[src/rtl/blink_decoder_pkg.sv]
// Shared types for the blink-code receiver: FSM states and element codes.
package blink_decoder_pkg;

  // ST_DROP waits out an overflowed symbol until the next inter-symbol gap.
  typedef enum logic [2:0] {
    ST_IDLE,
    ST_MARK,
    ST_SPACE,
    ST_STUCK,
    ST_DROP
  } state_t;

  localparam logic ELEM_DOT  = 1'b0;
  localparam logic ELEM_DASH = 1'b1;

endpackage

[src/rtl/blink_decoder_sync.sv]
// Blink line front end: 2-FF synchronizer, optional stability filter, rise/fall pulses.
// The filter is built only when BLINK_GLITCH_FILTER_EN is defined.
module blink_sync #(
  parameter int FILT_CYCLES = 16
) (
  input  logic clk,
  input  logic rst,
  input  logic din,
  output logic lvl,
  output logic rise,
  output logic fall
);

`ifdef BLINK_GLITCH_FILTER_EN
  localparam bit FILT_EN = 1'b1;
`else
  localparam bit FILT_EN = 1'b0;
`endif

  logic [1:0] sync_q;
  logic       lvl_q, lvl_d;

  always_ff @(posedge clk or negedge rst)
    if (!rst) sync_q <= '0;
    else      sync_q <= {sync_q[0], din};

  generate
    if (FILT_EN) begin : g_filt
      localparam int FW = (FILT_CYCLES > 1) ? $clog2(FILT_CYCLES) : 1;
      logic [FW-1:0] filt_cnt;

      // Adopt a new level only after it has differed for FILT_CYCLES straight clocks.
      always_ff @(posedge clk or negedge rst)
        if (!rst) begin
          filt_cnt <= '0;
          lvl_q    <= 1'b0;
        end else if (sync_q[1] == lvl_q) begin
          filt_cnt <= '0;
        end else if (filt_cnt == FW'(FILT_CYCLES - 1)) begin
          filt_cnt <= '0;
          lvl_q    <= sync_q[1];
        end else begin
          filt_cnt <= filt_cnt + FW'(1);
        end
    end else begin : g_nofilt
      assign lvl_q = sync_q[1];
    end
  endgenerate

  always_ff @(posedge clk or negedge rst)
    if (!rst) lvl_d <= 1'b0;
    else      lvl_d <= lvl_q;

  assign lvl  = lvl_q;
  assign rise = lvl_q & ~lvl_d;
  assign fall = ~lvl_q & lvl_d;

endmodule

[src/rtl/blink_decoder.sv]
// Blink-coded LED receiver: times marks/spaces, builds dot/dash symbols, presents them on valid/ready.
// Define BLINK_GLITCH_FILTER_EN to reject input pulses shorter than FILT_CYCLES clocks.
module blink_decoder
  import blink_decoder_pkg::*;
#(
  parameter int CLK_HZ      = 32000000,
  parameter int TICK_HZ     = 1000,
  parameter int DOT_MAX     = 200,
  parameter int GAP_MIN     = 500,
  parameter int MARK_MAX    = 2000,
  parameter int MAX_BITS    = 8,
  parameter int FILT_CYCLES = 16,
  localparam int LEN_W      = $clog2(MAX_BITS + 1)
) (
  input  logic                clk,
  input  logic                rst,
  input  logic                blink_in,
  input  logic                sym_ready,
  output logic                sym_valid,
  output logic [MAX_BITS-1:0] sym_bits,
  output logic [LEN_W-1:0]    sym_len,
  output logic                busy,
  output logic                err_long,
  output logic                err_ovf,
  output logic                err_drop
);

  localparam int DIV     = CLK_HZ / TICK_HZ;
  localparam int PW      = (DIV > 1) ? $clog2(DIV) : 1;
  localparam int CNT_TOP = (MARK_MAX + 1 > GAP_MIN) ? MARK_MAX + 1 : GAP_MIN;
  localparam int CW      = $clog2(CNT_TOP + 1);

  logic                lvl, rise, fall, edge_ev, tick;
  logic [PW-1:0]       presc;
  logic [CW-1:0]       cnt, cnt_sat;
  state_t              state, state_n;
  logic                from_space;
  logic [MAX_BITS-1:0] shreg;
  logic [LEN_W-1:0]    len;
  logic                elem, shift_en, clr, emit, long_p, ovf_p;

  blink_sync #(.FILT_CYCLES(FILT_CYCLES)) u_sync (
    .clk  (clk),
    .rst  (rst),
    .din  (blink_in),
    .lvl  (lvl),
    .rise (rise),
    .fall (fall)
  );

  // Every edge restarts the timebase; a tick landing on an edge is not counted.
  assign edge_ev = rise | fall;
  assign tick    = (presc == PW'(DIV - 1)) && !edge_ev;
  assign cnt_sat = (state == ST_MARK) ? CW'(MARK_MAX + 1) : CW'(GAP_MIN);
  assign busy    = (state != ST_IDLE);

  always_ff @(posedge clk or negedge rst)
    if (!rst) begin
      presc <= '0;
      cnt   <= '0;
    end else if (edge_ev) begin
      presc <= '0;
      cnt   <= '0;
    end else if (tick) begin
      presc <= '0;
      if (cnt < cnt_sat) cnt <= cnt + CW'(1);
    end else begin
      presc <= presc + PW'(1);
    end

  always_comb begin
    state_n  = state;
    shift_en = 1'b0;
    clr      = 1'b0;
    emit     = 1'b0;
    long_p   = 1'b0;
    ovf_p    = 1'b0;
    elem     = (cnt > CW'(DOT_MAX)) ? ELEM_DASH : ELEM_DOT;
    case (state)
      ST_IDLE:  if (rise) state_n = ST_MARK;
      ST_MARK:
        if (fall) begin
          if (cnt == '0) begin
            state_n = from_space ? ST_SPACE : ST_IDLE;
          end else if (len == LEN_W'(MAX_BITS)) begin
            ovf_p   = 1'b1;
            clr     = 1'b1;
            state_n = ST_DROP;
          end else begin
            shift_en = 1'b1;
            state_n  = ST_SPACE;
          end
        end else if (tick && cnt == CW'(MARK_MAX)) begin
          long_p  = 1'b1;
          clr     = 1'b1;
          state_n = ST_STUCK;
        end
      ST_SPACE:
        if (rise) begin
          state_n = ST_MARK;
        end else if (tick && cnt == CW'(GAP_MIN - 1)) begin
          emit    = 1'b1;
          clr     = 1'b1;
          state_n = ST_IDLE;
        end
      ST_STUCK: if (fall) state_n = ST_IDLE;
      ST_DROP:  if (tick && !lvl && cnt == CW'(GAP_MIN - 1)) state_n = ST_IDLE;
      default:  state_n = ST_IDLE;
    endcase
  end

  always_ff @(posedge clk or negedge rst)
    if (!rst) begin
      state      <= ST_IDLE;
      from_space <= 1'b0;
      shreg      <= '0;
      len        <= '0;
    end else begin
      state <= state_n;
      // Remembered so a zero-tick mark can fall back to where it came from.
      if (rise && state != ST_MARK) from_space <= (state == ST_SPACE);
      if (clr) begin
        shreg <= '0;
        len   <= '0;
      end else if (shift_en) begin
        shreg <= shreg | (MAX_BITS'(elem) << len);
        len   <= len + LEN_W'(1);
      end
    end

  always_ff @(posedge clk or negedge rst)
    if (!rst) begin
      sym_valid <= 1'b0;
      sym_bits  <= '0;
      sym_len   <= '0;
      err_long  <= 1'b0;
      err_ovf   <= 1'b0;
      err_drop  <= 1'b0;
    end else begin
      err_long <= long_p;
      err_ovf  <= ovf_p;
      err_drop <= emit && sym_valid && !sym_ready;
      if (emit && (!sym_valid || sym_ready)) begin
        sym_valid <= 1'b1;
        sym_bits  <= shreg;
        sym_len   <= len;
      end else if (sym_valid && sym_ready) begin
        sym_valid <= 1'b0;
      end
    end

endmodule

[config.mk]
export PLATFORM = ihp-sg13g2
export DESIGN_NAME = blink_decoder
export DESIGN_NICKNAME = d
export VERILOG_FILES = /design/src/rtl/blink_decoder_pkg.sv /design/src/rtl/blink_decoder_sync.sv /design/src/rtl/blink_decoder.sv
export SDC_FILE = /design/constraint.sdc
export NUM_CORES = 1
export LEC_CHECK = 0
export ABC_AREA = 1
export BUFFER_PORTS_ARGS = -buffer_cell sg13g2_buf_2
export CAP_MARGIN = 20
export CORE_MARGIN = 20
export CORE_UTILIZATION = 55
export CTS_BUF_LIST = sg13g2_buf_4
export CTS_CLUSTER_DIAMETER = 120
export DETAILED_ROUTE_END_ITERATION = 8
export PLACE_DENSITY = 0.85
export SETUP_SLACK_MARGIN = 0.02
export SYNTH_ARGS = -nofsm -noshare
export SYNTH_HDL_FRONTEND = slang
export SYNTH_SLANG_ARGS = --single-unit
[constraint.sdc]
create_clock -name clk -period 1.47 [get_ports clk]
set_input_delay 0.0735 -clock clk [delete_from_list [all_inputs] [get_ports clk]]
set_output_delay 0.0735 -clock clk [all_outputs]
set_load 0.05 [all_outputs]
Word level (Yosys, flattened, before mapping):

Index checks and enable logic that the tools add are counted.

* bits in writable memories: 0
* latch bits: 0
* output and inout port bits: 17
* memories: 0
* register bits: 61
* input port bits: 4
* ROM bits: 0

* mux-type cells: 40
* bitwise gates (word level): 6
* reduce and logical (&&, ||, !) cells: 24
* divide/modulo/power cells: 0
* shifts and indexed selects: 1
* magnitude comparators: 2
* $mul: 0
* eq/ne operators: 14
* add/sub/neg operators: 3

Operator list (number)
* $mux W11: 4
* $mux W15: 2
* $mux W3: 9
* $mux W1: 18
* $mux W8: 2
* $add A15 B1 Y15 const B: 1
* $eq A15 B15 Y1 const B: 1
* $pmux W3 S5: 1
* $add A11 B1 Y11 const B: 1
* $eq A11 B11 Y1 const B: 1
* $eq A11 B9 Y1 const B: 1
* $gt A11 B8 Y1 const B: 1
* $logic_not A11 Y1: 1
* $lt A11 B11 Y1: 1
* $logic_and A1 B1 Y1: 10
* $mux W4: 2
* $or A8 B8 Y8: 1
* $reduce_bool A2 Y1: 4
* $shl A1 B4 Y8: 1
* $eq A3 B2 Y1 const B: 2
* $ne A2 B2 Y1 const B: 3
* $reduce_and A5 Y1: 1
* $add A4 B1 Y4 const B: 1
* $eq A4 B4 Y1 const B: 1
* other kinds (15): 20

Longest topological paths before layout:

Gate-level depths: netlist (run 1).

* depth in word-level cells: 11
* mapped depth: 12
* depth with buffers taken out: 12

Cells and area by module:

Synthesis (run 1) repeated with hierarchy kept, for this count alone.

* cells, all modules: 363
* area total of the unflattened synthesis: 5454.1 um2

By module, submodules not included
* blink_decoder: times used 1, cells an instance 356, area each 5270.8 um2
* blink_sync: times used 1, cells an instance 7, area each 183.3 um2

Least setup slack after synthesis (run 1):

No wires, ideal clock.

* path kind: reg-to-reg
* start point: register presc[0]
* end point: register cnt[7]
* setup slack: 0.174 ns
* cell stages (with the launch flop): 9
* setup time: 0.120 ns
* data arrival time: 1.176 ns
* buffers on the path: 1
* cell sequence: dfrbpq_1 -> nand3_1 -> nor3_2 -> nand4_1 -> o21ai_1 -> nand2_2 -> buf_4 -> o21ai_1 -> nor2_1

* word-level cells in the longest chain between the ends: 4

Ends and longest elaborated chain
* start, declared: RTL line blink_decoder.sv:34 `logic [PW-1:0] presc;`
* start signal, assigned: RTL line blink_decoder.sv:68 `presc <= presc + PW'(1);`
* $eq A15 B15 Y1: RTL line blink_decoder.sv:53 `assign tick = (presc == PW'(DIV - 1)) && !edge_ev;`
* $logic_and A1 B1 Y1: RTL line blink_decoder.sv:53
* $reduce_bool A2 Y1 (no source line)
* $reduce_and A2 Y1 (no source line)
* end signal, assigned: RTL line blink_decoder.sv:66 `if (cnt < cnt_sat) cnt <= cnt + CW'(1);`
* end, declared: RTL line blink_decoder.sv:35 `logic [CW-1:0] cnt, cnt_sat;`

No other way between the ends.
A chain may end at the register's enable or synchronous reset.

Worst setup path in the final report (run 1):

* start point: register presc[2]
* end point: register presc[12]

* word-level cells in the longest chain between the ends: 4
* elaborated cells on any way between the ends: 5
* those cells by class: 1 x add/sub; 1 x eq/ne; 2 x mux; 1 x reduce/logical

Ends and longest elaborated chain
* branches (longest 2 deep; another with $add A15 B1 Y15)
* $mux W15 (*): RTL line blink_decoder.sv:64 `end else if (tick) begin`
* $mux W15 (*): RTL line blink_decoder.sv:61 `end else if (edge_ev) begin`

Mark *: on every way between the ends.

==> flow_summary.yaml, run 1 <==
outcome:
  status: "finished, violations left"
  violations: "fanout limit"
sta:
  finalHoldViolCount: 0
  slew_headroom_pct: 88.63
  fin_crit_ns: 1.419
  setup_viol: 0
  rsz0062_at_grt: "yes"
  final-max-slew-violation-count: 0
  skew_ns: 0.007108
  drv_fanout: 1
  clock.fmax_ghz: 0.7048
  period_share_pct: 96.52
  tightest_slew_ns: 0.2851
synthesis:
  avgSynthCellArea_sq_um: 15.01
  synth_area_leaders: "dfrbpq_1, nor2_1, nand2_1"
  ys_seq_elements: 61
  ys_types: 24
  syn_area_sq_mm: 0.005360
  netlist.area_leader.share_pct: 55.75
  yosysSeqAreaShare_pct: 55.75
  yosysWarnings: 1
  yosysTopAreaCell: "dfrbpq_1"
  synthTopCellsByCount: "dfrbpq_1, nor2_1, inv_1"
  synth.most_common_cell: "dfrbpq_1"
  synthFlopType: "dfrbpq_1"
  syn_inst: 357
  synth.net_count: 361
setup_path:
  required_ns: 1.62
  critPathLaunchType: "register"
  arrival_ns: 1.56
  cp_max_fo: 3
  critPathCaptureType: "register"
  crit_type: "reg -> reg"
final_layout:
  nNetsFinal: 448
  drive_above_1_share_pct: 17.30
  diodes: 0
  nFillCells: 448
  final_area_sq_mm: 0.006260
  area_delta_synth_final_pct: 16.79
cts:
  clkTransAtPathRegs_ns: 0.04
  tritoncts: "done"
  clock_path_buffers: 2
  cts.sinks: 61
  htree_levels: 4
  numCtsBuffers: 17
  clk_latency_ns: 0.27
  root_buffer: "buf_4"
routing:
  ant_nets: 0
  wire_per_inst_microns: 21.23
  drc: 0
  first_iter_violations: 177
  viasPerCell: 5.957
  vias: 2651
  totalWireLength_microns: 9447
  drt-pass1-iter-count: 4
global_routing:
  grt_pass1_wl_microns: 15360
  grt_overflow: 0
  grt_pass1_vias: 2619
  antenna_found_initial: 0
  grt_max_degree: 17
  gr-usage-all-layers_pct: 6.983
hold_path:
  hp-class: "in -> async"
place:
  post_dp_cell_area_sq_mm: 0.005737
  place_congestion: 0.4804
  dp_hpwl_microns: 6807
  port_buffers: 20
floorplan:
  start_util_pct: 57.64
  io_pins: 21
  dieArea_sq_mm: 0.01924
  nWellTaps: 0
  coreArea_sq_mm: 0.009299
  die_w_microns: 138.7
  die_h_microns: 138.7
  placementRows: 25
flow_run:
  maxCapViolCount: 0
power:
  ir_drop_mv: 8.177
  leakage_uw: 0.2217
  finalPower_uw: 3646
  power_density_mw_per_mm2: 582.5
==> power by group <==
part	internal [uW]	switching, uW	total, uW
sequential	2360	62.4	2420
combinational	137	278	415
clock	425	382	807
==> worst max-delay path: stages (launching register included) <==
cell      delay, ns
dfrbpq_1       0.20
nand3_1        0.13
nor3_2         0.13
nand4_1        0.14
buf_2          0.12
inv_1          0.10
nand2_2        0.10
nor3_2         0.13
buf_1          0.12
o21ai_1        0.07
nor2_1         0.07
==> repair_timing <==
action | CTS | global route
setup buffers | 2 | 16
setup endpoints to repair | 4 | 41
endpoints found under the hold margin | 1 | 0
pin swaps | 1 | 13
gates cloned | 0 | 0
gates resized for setup | 1 | 22
hold buffers | 1 | 0
==> registers in the layout, indices dropped and copies added (netlist names), 2 cells and up <==
signal,flops
shreg,8
sym_len,4
cnt,11
presc,15
u_sync.sync_q,2
sym_bits,8
len,4
state,3
==> routing by layer <==
layer / global-route usage (%) / routed length, microns / vias up
Metal3: 10.56 / 3831 / 78
Metal5: 0 / 0 / -
Metal4: 0.07246 / 564 / 0
Metal2: 18.29 / 5051 / 1203
Metal1: - / - / 1370
==> kinds of logic (layout without fill, tap and decap cells) <==
group           Yosys count  after routing  synth area share, %
buf+inv                  66            154                7.515
xor+xnor                  3              3               0.8125
flops                    61             61                55.75
simple gates            180            180                27.96
compound gates           47             47                7.955
==> metrics by stage <==
stage	hold WS (ns)	setup TNS [ns]	utilization [%]	setup slack, ns	cells
floorplan	0.1057	0	-	0.1744	357
global placement	0.1653	0	61.70	0.04887	406
detailed placement	0.1653	0	61.70	0.006093	406
CTS	0.01340	0	65.07	0.01576	429
global route	0.008035	-0.2153	67.32	-0.04081	445
finish	0.02332	0	67.32	0.05119	445
==> placed cells by master, fill, tap and decap left out, types with 4 or more instances in the layout <==
cell      Yosys  layout
inv_1        58      60
dfrbpq_1     61      59
nor2_1       60      57
nand2_1      52      44
buf_1         2      43
o21ai_1      26      26
buf_2         1      26
nor3_1       24      23
a21oi_1      21      20
buf_4         1      20
nand3_1      16      16
nand2_2       2      10
nor3_2        5       6
nor2_2        2       5
nand4_1       4       4
==> cell type report <==
type | instances | area (sq um) | share of cell area, %
timing repair buffer | 73 | 607.8 | 9.710
clock inverter | 3 | 16.33 | 0.2609
sequential | 61 | 2992 | 47.80
inverter | 61 | 342.9 | 5.478
clock buffer | 17 | 246.8 | 3.942
multi-input combinational | 230 | 2054 | 32.81
==> worst paths after layout <==
kind                             startpoint                to  slack, ns  cells past startpoint
setup / recovery                   presc[2]         presc[12]       0.05                     10
hold / removal                          rst          presc[3]       0.02                      1
setup reg to reg                   presc[2]         presc[12]       0.05                     10
hold reg to reg            u_sync.sync_q[0]  u_sync.sync_q[1]       0.21                      0
max in group asynchronous               rst        sym_len[0]       0.95                      3
min in group clk                  sym_ready          err_drop       0.03                      4
(Power assumes the default switching activity.)
==> run 2: changes to the inputs <==
SETUP_SLACK_MARGIN = 0.1   (was 0.02)
==> run 2 against run 1 <==
Effect of this change:
- the run still ends with fanout limit unresolved
- non-clock buffer count up 23
- clock power grew 1%
- clock skew rose by 0.0029 ns
- critical endpoint is now presc[4]
- clock-buffer cell count is the same
- cell area up 6.9%
- fmax decreased by 3.2%
- critical path depth up 6
- global-route usage up 0.17 points
- sequential power is essentially flat
- combinational power is 3% higher
- hold slack got worse by 0.0024 ns
- via count rose by 7.9%
==> flow_summary.yaml, run 2 (same netlist as run 1, synthesis figures left out) <==
global_routing:
  gr-usage-all-layers_pct: 7.150
  grt_max_degree: 17
  antenna_found_initial: 0
  grt_overflow: 0
  grt_pass1_vias: 2693
  grt_pass1_wl_microns: 15690
cts:
  tritoncts: "done"
  clock_path_buffers: 2
  numCtsBuffers: 17
  root_buffer: "buf_4"
  clk_latency_ns: 0.28
  cts.sinks: 61
  htree_levels: 4
  clkTransAtPathRegs_ns: 0.04
floorplan:
  die_h_microns: 138.7
  nWellTaps: 0
  start_util_pct: 57.64
  placementRows: 25
  io_pins: 21
  die_w_microns: 138.7
  dieArea_sq_mm: 0.01924
  coreArea_sq_mm: 0.009299
place:
  place_congestion: 0.4804
  dp_hpwl_microns: 6807
  post_dp_cell_area_sq_mm: 0.005737
  port_buffers: 20
  dp_slack_ns: 0.006093
routing:
  drt-metal2-wl_microns: 5768
  drt-pass1-iter-count: 4
  totalWireLength_microns: 10780
  wire_per_inst_microns: 23.03
  dr_wl_metal3_microns: 4084
  dr_wl_metal4_microns: 884
  viasPerCell: 6.111
  first_iter_violations: 160
  drc: 0
  vias: 2860
  ant_nets: 0
power:
  power_density_mw_per_mm2: 549.1
  finalPower_uw: 3674
  ir_drop_mv: 8.450
  leakage_uw: 0.2094
setup_path:
  critPathLaunchType: "register"
  r2r-end: "presc[4]"
  required_ns: 1.62
  critPathCaptureType: "register"
  regToRegStartpoint: "presc[3]"
  arrival_ns: 1.61
  reg2regPathDepth: 16
  crit_type: "reg -> reg"
  cp_top_family: "buffers and inverters"
  cp_max_fo: 2
  slowest_stage: "dfrbpq_1"
  r2r_slack_ns: 0.004
  slowest_delay_ns: 0.19
  crit_cells: 16
  crit_chain: "inv_1, nor3_2, buf_1, buf_1, buf_1, buf_1, buf_1, buf_1, buf_1, buf_1, buf_1, buf_1, buf_1, buf_2, nor2_2, nor3_2"
  cp_num_buf_inv: 13
  timing.critical_path.mode_cell: "buf_1"
sta:
  skew_ns: 0.01005
  final.setup.tns_ns: 0
  period_share_pct: 99.75
  tightest_slew_ns: 0.2820
  fin_crit_ns: 1.466
  clock.fmax_ghz: 0.6819
  rsz0062_at_grt: "yes"
  slew_headroom_pct: 88.75
  setup_viol: 0
  final-max-slew-violation-count: 0
  finalHoldViolCount: 0
  fin_ws_ns: 0.003608
  drv_fanout: 1
outcome:
  violations: "fanout limit"
  status: "finished, violations left"
final_layout:
  final_area_sq_mm: 0.006690
  layout_commonest_cell: "inv_1"
  top_regs: "presc (15), cnt (11)"
  drive_above_1_share_pct: 24.57
  regMostFlops: "presc"
  area_delta_synth_final_pct: 24.81
  largest_reg_flops: 15
  nNetsFinal: 471
  final_cell_mix: "inv_1, dfrbpq_1, buf_1, nor2_1, nand2_1"
  diodes: 0
flow_run:
  maxCapViolCount: 0
hold_path:
  hp-class: "in -> async"
[run 2: cell types whose count changed in the layout (fill, tap and decap cells not counted), sizes merged]
cell  before  now
buf       89  112
[run 2: report_power, final]
group	total (uW)	switching [uW]	internal [uW]
registers	2430	65.9	2360
logic	428	291	137
clock network	818	393	425
[run 2: per-stage QoR]
| step | utilization (%) | hold slack [ns] | cells |
|---|---|---|---|
| global route | 71.94 | 0.005650 | 468 |
| detailed placement | 61.70 | 0.1653 | 406 |
| floorplan | - | 0.1057 | 357 |
| finish | 71.94 | 0.02088 | 468 |
| CTS | 67.06 | 0.009345 | 451 |
| global placement | 61.70 | 0.1653 | 406 |
[run 2: final cells by class]
cell class              count  area (sq um)
clock inverters             3         16.33
multi-input cells         230          2174
clock buffers              17         246.8
inverters                  61         348.4
fillers                   396          2609
repair buffers             96         910.8
flip-flops and latches     61          2994
[run 2: how the worst max path moves through the flow]
stage                   from           to
floorplan           presc[0]       cnt[7]
global placement    presc[0]       cnt[6]
detailed placement  presc[0]       cnt[6]
CTS                 presc[0]  sym_bits[7]
global route        presc[0]    presc[12]
finish              presc[3]     presc[4]
[run 2: worst register-to-register path: cells and delay by family (launching register included)]
| kind | cells | stage delay [ns] |
|---|---|---|
| buffers and inverters | 13 | 0.93 |
| and+or+nand+nor | 3 | 0.22 |
| DFF | 1 | 0.19 |
[run 2: repair_timing]
item                       4_1_cts  5_1_grt
pin swaps                       10       30
setup endpoints to repair       36       46
hold buffers                     1        0
resized for setup                7       60
setup buffers                   24       17
hold endpoints to repair         1        0
[run 2: per-layer routing]
layer / part of all wire, % / GRT usage (%)
Metal5: 0.38 / 0
Metal3: 38 / 10.65
Metal2: 54 / 18.94
Metal4: 8.2 / 0.07246
==> run 3: changes to the inputs <==
CORE_UTILIZATION = 61   (was 55)
PLACE_DENSITY = 0.93   (was 0.85)
==> run 3 against run 2 <==
Effect of this change:
- the run ends with fanout limit, setup timing unresolved
- fmax shrank 12%
- clock skew shrank 0.00060 ns
- clock-buffer cell count is the same
- die area shrank 7.1%
- via count grew 23%
- largest power group unchanged
==> flow_summary.yaml, run 3 (same netlist as run 1, synthesis figures left out) <==
sta:
  setup_viol: 38
  hold-worst-slack_ns: 0.07886
  period_share_pct: 113.2
  fin_crit_ns: 1.664
  skew_ns: 0.009449
  finalHoldViolCount: 0
  final-max-slew-violation-count: 0
  tightest_slew_ns: 0.3498
  rsz0062_at_grt: "yes"
  fin_ws_ns: -0.1945
  final.setup.tns_ns: -1.803
  drv_fanout: 1
  slew_headroom_pct: 86.05
  clock.fmax_ghz: 0.6008
floorplan:
  placementRows: 24
  io_pins: 21
  coreArea_sq_mm: 0.008448
  start_util_pct: 63.45
  die_h_microns: 133.7
  die_w_microns: 133.7
  nWellTaps: 0
  dieArea_sq_mm: 0.01789
setup_path:
  required_ns: 1.63
  timing.critical_path.mode_cell: "nand2_1"
  crit_type: "reg -> reg"
  cp_top_family: "simple AND/OR/NAND/NOR gates"
  crit_chain: "buf_1, buf_2, nand2_2, nor3_2, nand4_1, nor3_2, buf_1, buf_2, nand3_1, nand2_1, nand3_1, nand2_1, nand2_1"
  slowest_stage: "dfrbpq_2"
  arrival_ns: 1.82
  cp_max_fo: 5
  critPathCaptureType: "register"
  critPathLaunchType: "register"
  cp_num_buf_inv: 4
  slowest_delay_ns: 0.19
global_routing:
  gr-usage-all-layers_pct: 8.058
  grt_pass1_vias: 2723
  grt_max_degree: 17
  grt_overflow: 0
  grt_pass1_wl_microns: 16130
  antenna_found_initial: 0
routing:
  wire_per_inst_microns: 30.22
  totalWireLength_microns: 14780
  viasPerCell: 7.202
  ant_nets: 0
  first_iter_violations: 383
  vias: 3522
  dr_wl_metal4_microns: 2408
  drt-metal2-wl_microns: 6785
  dr_wl_metal3_microns: 5508
  drt-pass1-iter-count: 5
  drc: 0
final_layout:
  final_cell_mix: "buf_1, inv_1, dfrbpq_1, nor2_1, nand2_1"
  nNetsFinal: 492
  diodes: 0
  layout_commonest_cell: "buf_1"
  area_delta_synth_final_pct: 29.62
  drive_above_1_share_pct: 25.77
  top_regs: "presc (15), cnt (11)"
  largest_reg_flops: 15
  regMostFlops: "presc"
outcome:
  status: "finished, violations left"
  violations: "fanout limit, setup timing"
place:
  place_congestion: 0.4747
  dp_slack_ns: -0.01009
  dp_hpwl_microns: 7062
  port_buffers: 20
power:
  p_sw_share_pct: 22.92
  ir_drop_mv: 3.052
  p_clk_share_pct: 22.1
  internal-power_uw: 2949
  power_density_mw_per_mm2: 550.8
  finalPower_uw: 3826
  combPwrFrac_pct: 14.1
  leakage_uw: 0.1595
  seqPwrFrac_pct: 63.8
  switchingPower_uw: 877.0
hold_path:
  hp-class: "in -> reg"
cts:
  tritoncts: "done"
  htree_levels: 4
  clkTransAtPathRegs_ns: 0.04
  root_buffer: "buf_4"
  numCtsBuffers: 17
  cts.sinks: 61
  clock_path_buffers: 2
  clk_latency_ns: 0.29
flow_run:
  maxCapViolCount: 0
[run 3: final cells by class]
type,instances,area [sq um]
clock buffers,17,246.8
clock inverters,3,16.33
fillers,247,1501
inverters,61,370.1
multi-input cells,230,2188
flip-flops and latches,61,2997
repair buffers,117,1129
[run 3: per-layer routing]
metal	vias to the layer above	part of all wire (%)	track usage, %
Metal3	400	37	11.06
Metal4	13	16	0.1074
Metal1	1460	-	-
Metal2	1649	46	22.63
Metal5	-	0.51	0
[run 3: path summary, 6_finish.rpt]
path | end | start | depth (start not counted) | slack, ns
max | state[1] | presc[1] | 13 | -0.19
min | err_drop | sym_ready | 4 | 0.08
max reg2reg | state[1] | presc[1] | 13 | -0.19
min reg2reg | u_sync.sync_q[1] | u_sync.sync_q[0] | 0 | 0.21
max in group asynchronous | shreg[6] | rst | 4 | 0.57
min in group asynchronous | sym_bits[7] | rst | 2 | 0.39
[run 3: power by group through the flow]
stage | registers (uW) | clock network, uW | logic [uW]
floorplan | 2430 | 0 | 255
global placement | 2440 | 0 | 359
detailed placement | 2440 | 0 | 370
CTS | 2420 | 808 | 389
global route | 2450 | 905 | 566
finish | 2440 | 846 | 538
[run 3: metrics by stage]
step                      area [sq um]  util (%)  std cells
after global routing              6947     82.24        489
final                             6947     82.24        489
after CTS                         6310     74.70        462
after detailed placement          5737     67.91        406
after global placement            5737     67.91        406
after floorplan                   5360         -        357
[run 3: worst reg2reg max path: stages, from the launching register on]
cell      delay (ns)
dfrbpq_2        0.19
buf_1           0.07
buf_2           0.08
nand2_2         0.06
nor3_2          0.10
nand4_1         0.19
nor3_2          0.14
buf_1           0.10
buf_2           0.09
nand3_1         0.17
nand2_1         0.07
nand3_1         0.11
nand2_1         0.08
nand2_1         0.09
[run 3: repair_timing]
action / 4_1_cts / 5_1_grt
setup endpoints to repair: 34 / 47
setup buffers: 35 / 26
pin swaps: 11 / 29
hold endpoints to repair: 1 / 5
resized for setup: 8 / 76
hold buffers: 1 / 1
